### src/rtl/hazard_ctrl_pkg.sv
// Shared constants for the hazard controller: forwarding select codes,
// tracking-entry slot indices and the select priority helper.
package hazard_ctrl_pkg;

    localparam logic [1:0] FWD_RF    = 2'b00;
    localparam logic [1:0] FWD_EXMEM = 2'b01;
    localparam logic [1:0] FWD_MEMWB = 2'b10;

    localparam int N_ENT      = 3;
    localparam int ENT_EX     = 0;
    localparam int ENT_MEM    = 1;
    localparam int ENT_WB     = 2;
    localparam int ENT_FLAG_W = 1;

    // Younger producer wins; WB is covered by the write-first regfile.
    function automatic logic [1:0] pick_sel(input logic ex_hit, input logic mem_hit);
        if (ex_hit) return FWD_EXMEM;
        if (mem_hit) return FWD_MEMWB;
        return FWD_RF;
    endfunction

endpackage

### src/rtl/hazard_match.sv
// Destination-vs-source comparator for one tracking entry and one operand.
module hazard_match #(
    parameter int AW = 5
) (
    input  logic          ent_valid,
    input  logic          ent_we,
    input  logic [AW-1:0] ent_rd,
    input  logic [AW-1:0] rs,
    input  logic          rs_used,
    output logic          hit
);

    assign hit = ent_valid && ent_we && (ent_rd != '0) && (ent_rd == rs) && rs_used;

endmodule

### src/rtl/hazard_ctrl.sv
// Hazard controller for the 5-stage core: tracks EX/MEM/WB producers and
// drives stall, flush, registered forwarding selects and a stall counter.
module hazard_ctrl
    import hazard_ctrl_pkg::*;
#(
    parameter int REG_AW = 5,
    parameter int CNT_W  = 16
) (
    input  logic              cpu_clk,
    input  logic              cpu_rst,
    input  logic              id_valid,
    input  logic [REG_AW-1:0] id_rs1,
    input  logic [REG_AW-1:0] id_rs2,
    input  logic              id_rs1_used,
    input  logic              id_rs2_used,
    input  logic [REG_AW-1:0] id_rd,
    input  logic              id_we,
    input  logic              id_is_load,
    input  logic              ex_redirect,
    input  logic              fwd_mode,
    output logic              stall_if_id,
    output logic              flush_if_id,
    output logic              flush_id_ex,
    output logic [1:0]        fwd_rs1_sel,
    output logic [1:0]        fwd_rs2_sel,
    output logic [CNT_W-1:0]  stall_count
);

    logic [N_ENT-1:0]             vld_q, vld_d;
    logic [N_ENT-1:0]             we_q, we_d;
    logic [N_ENT-1:0]             ld_q, ld_d;
    logic [N_ENT-1:0][REG_AW-1:0] rd_q, rd_d;
    logic [N_ENT-1:0]             hit1, hit2;
    logic [1:0]                   sel1_q, sel1_d, sel2_q, sel2_d;
    logic [CNT_W-1:0]             cnt_q, cnt_d;
    logic                         stall_raw, issue;
    logic                         unused_wb;

    genvar e;
    for (e = 0; e < N_ENT; e++) begin : g_ent
        hazard_match #(.AW(REG_AW)) u_rs1 (
            .ent_valid (vld_q[e]),
            .ent_we    (we_q[e]),
            .ent_rd    (rd_q[e]),
            .rs        (id_rs1),
            .rs_used   (id_rs1_used),
            .hit       (hit1[e])
        );
        hazard_match #(.AW(REG_AW)) u_rs2 (
            .ent_valid (vld_q[e]),
            .ent_we    (we_q[e]),
            .ent_rd    (rd_q[e]),
            .rs        (id_rs2),
            .rs_used   (id_rs2_used),
            .hit       (hit2[e])
        );
    end

    // WB matches resolve through the write-first regfile and need no action.
    assign unused_wb = hit1[ENT_WB] | hit2[ENT_WB] | ld_q[ENT_WB];

    always_comb begin
        stall_raw   = 1'b0;
        stall_if_id = 1'b0;
        flush_if_id = 1'b0;
        flush_id_ex = 1'b0;
        sel1_d      = FWD_RF;
        sel2_d      = FWD_RF;
        cnt_d       = cnt_q;

        if (fwd_mode)
            stall_raw = ld_q[ENT_EX] && (hit1[ENT_EX] || hit2[ENT_EX]);
        else
            stall_raw = hit1[ENT_EX] || hit2[ENT_EX] || hit1[ENT_MEM] || hit2[ENT_MEM];

        // Redirect beats stall; both are silenced while reset is held.
        stall_if_id = !cpu_rst && id_valid && !ex_redirect && stall_raw;
        flush_if_id = !cpu_rst && ex_redirect;
        flush_id_ex = !cpu_rst && ex_redirect;
        issue       = id_valid && !stall_if_id && !ex_redirect;

        vld_d = {vld_q[ENT_MEM], vld_q[ENT_EX], issue};
        we_d  = {we_q[ENT_MEM],  we_q[ENT_EX],  issue && id_we};
        ld_d  = {ld_q[ENT_MEM],  ld_q[ENT_EX],  issue && id_is_load};
        rd_d  = {rd_q[ENT_MEM],  rd_q[ENT_EX],  id_rd};

        if (fwd_mode && !stall_if_id && !ex_redirect) begin
            sel1_d = pick_sel(hit1[ENT_EX], hit1[ENT_MEM]);
            sel2_d = pick_sel(hit2[ENT_EX], hit2[ENT_MEM]);
        end

        if (stall_if_id && cnt_q != '1)
            cnt_d = cnt_q + CNT_W'(1);
    end

    always_ff @(posedge cpu_clk) begin
        if (cpu_rst) begin
            vld_q  <= '0;
            we_q   <= '0;
            ld_q   <= '0;
            rd_q   <= '0;
            sel1_q <= FWD_RF;
            sel2_q <= FWD_RF;
            cnt_q  <= '0;
        end else begin
            vld_q  <= vld_d;
            we_q   <= we_d;
            ld_q   <= ld_d;
            rd_q   <= rd_d;
            sel1_q <= sel1_d;
            sel2_q <= sel2_d;
            cnt_q  <= cnt_d;
        end
    end

    assign fwd_rs1_sel = sel1_q;
    assign fwd_rs2_sel = sel2_q;
    assign stall_count = cnt_q;

endmodule

### config.mk
export PLATFORM = asap7
export DESIGN_NAME = hazard_ctrl
export DESIGN_NICKNAME = d
export VERILOG_FILES = /design/src/rtl/hazard_ctrl_pkg.sv /design/src/rtl/hazard_match.sv /design/src/rtl/hazard_ctrl.sv
export SDC_FILE = /design/constraint.sdc
export NUM_CORES = 1
export LEC_CHECK = 0
export ABC_AREA = 0
export BUFFER_PORTS_ARGS = -buffer_cell BUFx4_ASAP7_75t_R
export CAP_MARGIN = 20
export CORE_MARGIN = 1
export CORE_UTILIZATION = 50
export CORNER = WC
export CTS_CLUSTER_SIZE = 8
export DETAILED_ROUTE_END_ITERATION = 7
export PLACE_DENSITY = 0.78
export SYNTH_ARGS = -nofsm -noshare
export SYNTH_HDL_FRONTEND = slang
export SYNTH_SLANG_ARGS = --single-unit
### constraint.sdc
# times in ps, capacitances in fF
create_clock -name cpu_clk -period 540 [get_ports cpu_clk]
set_input_delay 27 -clock cpu_clk [delete_from_list [all_inputs] [get_ports cpu_clk]]
set_output_delay 27 -clock cpu_clk [all_outputs]
set_load 0.5 [all_outputs]
==> reports/qor.txt, run 1 <==
Status = complete, no violations
Top FF cell, synth = DFFHQNx1
Fin. Hold Viols = 0
CTS Sinks = 35
Initial Utilization = 51.50%
TritonCTS buffer count = 5
Cell count after synthesis = 217
Clock network power share = 36.4%
Setup CP Type = flip-flop to flip-flop
Combinational share of power = 13.3%
Startpoint types = flip-flop
Drc violations = 0
Seq/Total Area, Yosys = 36.48%
Share of cells above drive strength 1 = 45.86%
Worst-Skew Late Latency = 79 ps
Tcrit/Tclk final = 98.33%
Die Area = 89.87 um^2
GRT Total Usage = 7.179%
Vias in the first global route = 1965
XOR/XNOR Fraction of Synth Area = 7.139%
Slew Viols, Final = 0
Hold slack = 6.190 ps
Core area = 54.33 um^2
Max VDD drop = 0.001139 V
Synth top area cells = DFFHQNx1 36%, OR4x1 5.1%, NOR2x1 5.0%, OR3x1 4.7%, OA211x2 4.6%
Post-synthesis adder-cell area fraction = 0%
Max H-tree Level = 2
Setup Viol. Count Final = 0
DRT iter0 DRCs = 31
# rows = 27
Post-synth top area cell = DFFHQNx1
Critical Path RT = 598 ps
Dpl cells = 305
Nets = 313
Min-delay worst type = input pin to flip-flop
Yosys cell types = 30
Worst-path clk slew = 53 ps
CTS Root Buffer Type = BUFx2
First-pass GRT wire length = 820 um
Fmax = 1883 MHz
Sw power = 0.00002891 W
Simple-gate area share of the yosys netlist = 29.55%
Clock skew = 7.277 ps
Worst Path Max Fanout = 5
WP data arrival = 589 ps
Final GP Congestion = 0.5397
Post-Synthesis Net Count = 241
Drt pass-1 iters = 4
Pin count of the biggest net entering global routing = 27
Vias/cell = 6.253
Worst slew pin tran = 182.0 ps
Netlist Area Pre-Place = 27.98 um^2
Most frequent cell after synthesis = DFFHQNx1
ANT cells = 0
DR vias = 2151
Layout overhead on the synthesized area = 30.22%
DIE WIDTH = 9.480 um
Lkg Pwr = 505.8 nW
Final wirelength = 521 um
Area share of the largest cell type after synthesis = 36.48%
Max Cap Violations = 0
Critical path capture point type = flip-flop
Seq cells post-synth = 35
Final ANT Viol Nets = 0
Pre-CTS setup slack = 18.65 ps
Main combinational cell family by area after synthesis = simple AND/OR/NAND/NOR gates
Ys async rst share = 0%
DIE HEIGHT = 9.480 um
Internal power = 0.00009372 W
PwrDens = 3379 nW/um^2
Setup ws final = 9.028 ps
Bufs on Longest Clock Path = 2
Max_slew headroom = 43.13%
Compound-Gate Fraction of Synth Area = 16.21%
IO buf count = 46
Syn avg cell area = 0.1289 um^2
Gr ovfl total = 0
Sw frac = 23.48%
Flop pwr share = 50.4%
Wirelength per Cell = 1.515 um
Post-route minimum period = 531.0 ps
Post-synth top cells = 35 x DFFHQNx1, 28 x INVx1, 16 x NOR2x1
CTS tree = built
Fin cells = 344
Dpl hpwl = 385.7 um
Synthesis Warnings = 1
# IOs = 47
worst max-delay path, cell delays in order (launching register included):
cell and delay, ps:
DFFHQNx1 114, XNOR2x1 44, OR5x1 78, OR3x1 57, BUFx2 38, BUFx2 30
AOI21x1 20, OA211x2 55, XNOR2x2 59, NOR2x1 15
stage by stage:
| stage | utilization, % | total power (W) | cell area [um^2] | TNS, ps |
|---|---|---|---|---|
| finish | 67.07 | 0.0001231 | 36.44 | 0 |
| global route | 67.07 | 0.0001260 | 36.44 | -6.057 |
| CTS | 65.22 | 0.0001223 | 35.43 | 0 |
| detailed placement | 60.90 | 0.00007816 | 33.08 | 0 |
| global placement | 60.90 | 0.00007807 | 33.08 | 0 |
| floorplan | - | 0.00007265 | 27.98 | 0 |
registers in the layout, summed over array words and instances, names as in the netlist:
name and count:
fwd_rs1_sel 2, fwd_rs2_sel 2, ld_q 1, rd_d 10
stall_count 16, vld_q 2, we_q 2
final cells by class:
class	count	area [um^2]
Inverter	28	1.239
Fill cell	268	17.89
Tap cell	54	1.575
Timing Repair Buffer	84	7.669
Clock inverter	2	0.1458
Clock buffer	6	0.8019
Sequential cell	35	10.21
Multi-Input combinational cell	135	14.80
cells by family after synthesis:
family	Yosys count
and+or+nand+nor	85
DFF	35
buffers and inverters	47
xor gates and xnor gates	12
AOI/OAI and AO/OA	38
repair_timing:
action	in CTS	in global routing
gates resized for setup	0	2
hold buffers	9	4
pin swaps	4	9
endpoints found under the setup margin	1	1
setup buffers	9	9
endpoints found under the hold margin	16	4
placed cells by master (no fill, tap or decap), types with 3 or more instances in the layout:
cell      netlist  routed
XNOR2x2         7       7
BUFx4           0      45
AND2x2         14      14
AND3x1          6       6
DFFHQNx1       35      35
BUFx2          10      38
OR4x1          14      14
NOR2x1         16      16
OR5x1           5       5
OR3x1          15      15
OAI21x1        11      11
AO21x1          7       7
BUFx3           7       3
NOR3x1          5       5
XNOR2x1         5       5
OA211x2        11      11
INVx1          28      27
routing by layer:
layer	global-route usage (%)	wire, um
M7	0	0
M6	0	0
M5	3.311	30
M4	3.169	58
M3	13.30	241
M2	15.56	190
power groups by stage:
stage | Combinational (W) | Clock [W] | Sequential [W]
2_1_floorplan | 0.00000796 | 0 | 0.0000647
5_1_grt | 0.0000170 | 0.0000469 | 0.0000621
3_5_place_dp | 0.0000133 | 0 | 0.0000649
6_report | 0.0000164 | 0.0000448 | 0.0000620
4_1_cts | 0.0000150 | 0.0000452 | 0.0000621
3_3_place_gp | 0.0000132 | 0 | 0.0000649
worst paths after layout:
check,from,endpoint,slack [ps],cells past startpoint
hold / removal,cpu_rst,rd_d[12]$_SDFF_PP0_,6,3
setup reg to reg,rd_d[5]$_SDFF_PP0_,stall_count[0]$_SDFFE_PP0P_,9,9
setup / recovery,rd_d[5]$_SDFF_PP0_,stall_count[0]$_SDFFE_PP0P_,9,9
hold reg to reg,we_q[0]$_SDFF_PP0_,we_q[1]$_SDFF_PP0_,67,1
Note: power is estimated with default switching activity, not from simulation.
==> run 2: changes to the inputs <==
--- a/config.mk
+++ b/config.mk
@@ -8,12 +8,14 @@
 export ABC_AREA = 0
 export BUFFER_PORTS_ARGS = -buffer_cell BUFx4_ASAP7_75t_R
 export CAP_MARGIN = 20
+export CELL_PAD_IN_SITES_DETAIL_PLACEMENT = 1
+export CELL_PAD_IN_SITES_GLOBAL_PLACEMENT = 2
 export CORE_MARGIN = 1
-export CORE_UTILIZATION = 50
+export CORE_UTILIZATION = 32
 export CORNER = WC
 export CTS_CLUSTER_SIZE = 8
 export DETAILED_ROUTE_END_ITERATION = 7
-export PLACE_DENSITY = 0.78
+export PLACE_DENSITY_LB_ADDON = 0.1
 export SYNTH_ARGS = -nofsm -noshare
 export SYNTH_HDL_FRONTEND = slang
 export SYNTH_SLANG_ARGS = --single-unit
==> reports/qor.txt, run 2 (synthesis gave the netlist of run 1 again) <==
Status = complete, no violations (unchanged)
CTS Sinks = 35 (unchanged)
DRT iter0 DRCs = 59 (was 31)
Drt pass-1 iters = 2 (was 4)
DR vias = 2136 (was 2151)
GRT Total Usage = 6.242% (was 7.179%)
Worst-path clk slew = 51 ps (was 53 ps)
Vias in the first global route = 2141 (was 1965)
Fmax = 1897 MHz (was 1883 MHz)
Core area = 85.26 um^2 (was 54.33 um^2)
Bufs on Longest Clock Path = 2 (unchanged)
Initial Utilization = 32.81% (was 51.50%)
Worst-Skew Late Latency = 77 ps (was 79 ps)
TritonCTS buffer count = 5 (unchanged)
Max H-tree Level = 2 (unchanged)
Fin. Hold Viols = 0 (unchanged)
IO buf count = 46 (unchanged)
Critical path capture point type = output port (was flip-flop)
Wirelength per Cell = 1.718 um (was 1.515 um)
Final wirelength = 610 um (was 521 um)
WP data arrival = 500 ps (was 589 ps)
Vias/cell = 6.017 (was 6.253)
Setup CP Type = flip-flop to output port (was flip-flop to flip-flop)
PwrDens = 3125 nW/um^2 (was 3379 nW/um^2)
Fin cells = 355 (was 344)
CTS tree = built (unchanged)
Max Cap Violations = 0 (unchanged)
Pin count of the biggest net entering global routing = 21 (was 27)
Most frequent cells in the layout = 45 x BUFx4, 39 x BUFx2, 35 x DFFHQNx1, 27 x INVx1, 16 x NOR2x1 (was 45 x BUFx4, 38 x BUFx2, 35 x DFFHQNx1, 27 x INVx1, 16 x NOR2x1)
RSZ-0062 raised after global routing = true
Max_slew headroom = 43.52% (was 43.13%)
WL M3 = 309 um (was 241 um)
Wl on M2 = 230 um (was 190 um)
Min-delay worst type = input pin to flip-flop (unchanged)
Layout overhead on the synthesized area = 29.96% (was 30.22%)
DIE HEIGHT = 11.35 um (was 9.480 um)
Share of cells above drive strength 1 = 45.30% (was 45.86%)
Critical Path RT = 513 ps (was 598 ps)
Die Area = 128.8 um^2 (was 89.87 um^2)
Setup Viol. Count Final = 0 (unchanged)
# rows = 34 (was 27)
Leading cell type in the layout, fill and taps excluded = BUFx4 (unchanged)
Lkg Pwr = 498.7 nW (was 505.8 nW)
Max VDD drop = 0.0009739 V (was 0.001139 V)
DIE WIDTH = 11.35 um (was 9.480 um)
Startpoint types = flip-flop (unchanged)
Clock skew = 6.590 ps (was 7.277 ps)
Gr ovfl total = 0 (unchanged)
Tcrit/Tclk final = 97.64% (was 98.33%)
Nets = 311 (was 313)
ANT cells = 0 (unchanged)
Max reg flops = 16 (unchanged)
Dpl cells = 325 (was 305)
Worst slew pin tran = 180.7 ps (was 182.0 ps)
Final ANT Viol Nets = 0 (unchanged)
Slew Viols, Final = 0 (unchanged)
Final GP Congestion = 0.5666 (was 0.5397)
First-pass GRT wire length = 1.006 mm (was 820 um)
Post-layout total power = 0.0001136 W (was 0.0001231 W)
DR WL M4 = 43 um (was 58 um)
Drc violations = 0 (unchanged)
Setup ws final = 12.75 ps (was 9.028 ps)
Hold slack = 9.776 ps (was 6.190 ps)
CTS Root Buffer Type = BUFx2 (unchanged)
Pre-CTS setup slack = 17.72 ps (was 18.65 ps)
# IOs = 47 (unchanged)
Filler instances = 560 (was 268)
Dpl hpwl = 473.1 um (was 385.7 um)
Worst Path Max Fanout = 4 (was 5)
Post-route minimum period = 527.2 ps (was 531.0 ps)
run 2: final cells by class:
type	count	area, um^2	area share (%)
Clock buffer	7	0.6853	1.885
Inverter	28	1.239	3.408
Multi-Input combinational cell	135	14.80	40.70
Sequential cell	35	10.21	28.07
Tap cell	68	1.983	5.453
Timing Repair Buffer	82	7.450	20.49
run 2: per-layer routing:
metal / up-vias / share of wire [%] / global-route usage, %
M1: 872 / - / -
M3: 97 / 51 / 13.14
M4: 32 / 7.0 / 2.217
M2: 1135 / 38 / 12.91
M5: 0 / 4.4 / 2.032
M6: 0 / 0 / 0
M7: - / 0 / 0
run 2: through the flow:
step	area, um^2	TNS (ps)	utilization [%]
after floorplan	27.98	0	-
after global placement	33.93	0	39.79
after detailed placement	33.93	0	39.79
after CTS	35.95	0	42.17
after global routing	36.36	-4.335	42.65
final	36.36	0	42.65
run 2: timing repair:
item / in CTS / in global routing
gates resized for setup: 1 / 2
pin swaps: 6 / 5
hold buffers: 8 / 2
setup endpoints to repair: 1 / 1
hold endpoints to repair: 16 / 2
setup buffers: 10 / 3
run 2: path summary, 6_finish.rpt:
| check | start | to | slack (ps) | depth (start not counted) |
|---|---|---|---|---|
| min reg2reg | we_q[0]$_SDFF_PP0_ | we_q[1]$_SDFF_PP0_ | 74 | 1 |
| min | id_rd[0] | rd_d[5]$_SDFF_PP0_ | 10 | 3 |
| max reg2reg | rd_d[6]$_SDFF_PP0_ | fwd_rs2_sel[1]$_SDFF_PP0_ | 17 | 8 |
| max | rd_d[9]$_SDFF_PP0_ | stall_if_id | 13 | 7 |
run 2: worst max-delay path, cell delays in order, from the launching register on:
cell	delay, ps
DFFHQNx1	115
XNOR2x1	44
OR5x1	80
OR3x1	62
AO21x1	44
AO211x2	43
INVx2	14
BUFx6f	21
run 2: where the power goes:
part / total [W] / internal, W / switching (W) / leakage, nW
Sequential: 0.0000621 / 0.0000608 / 0.00000125 / 91.0
Clock: 0.0000360 / 0.0000161 / 0.0000199 / 10.8
Combinational: 0.0000156 / 0.00000916 / 0.00000600 / 397
Total: 0.000114 / 0.0000860 / 0.0000271 / 499
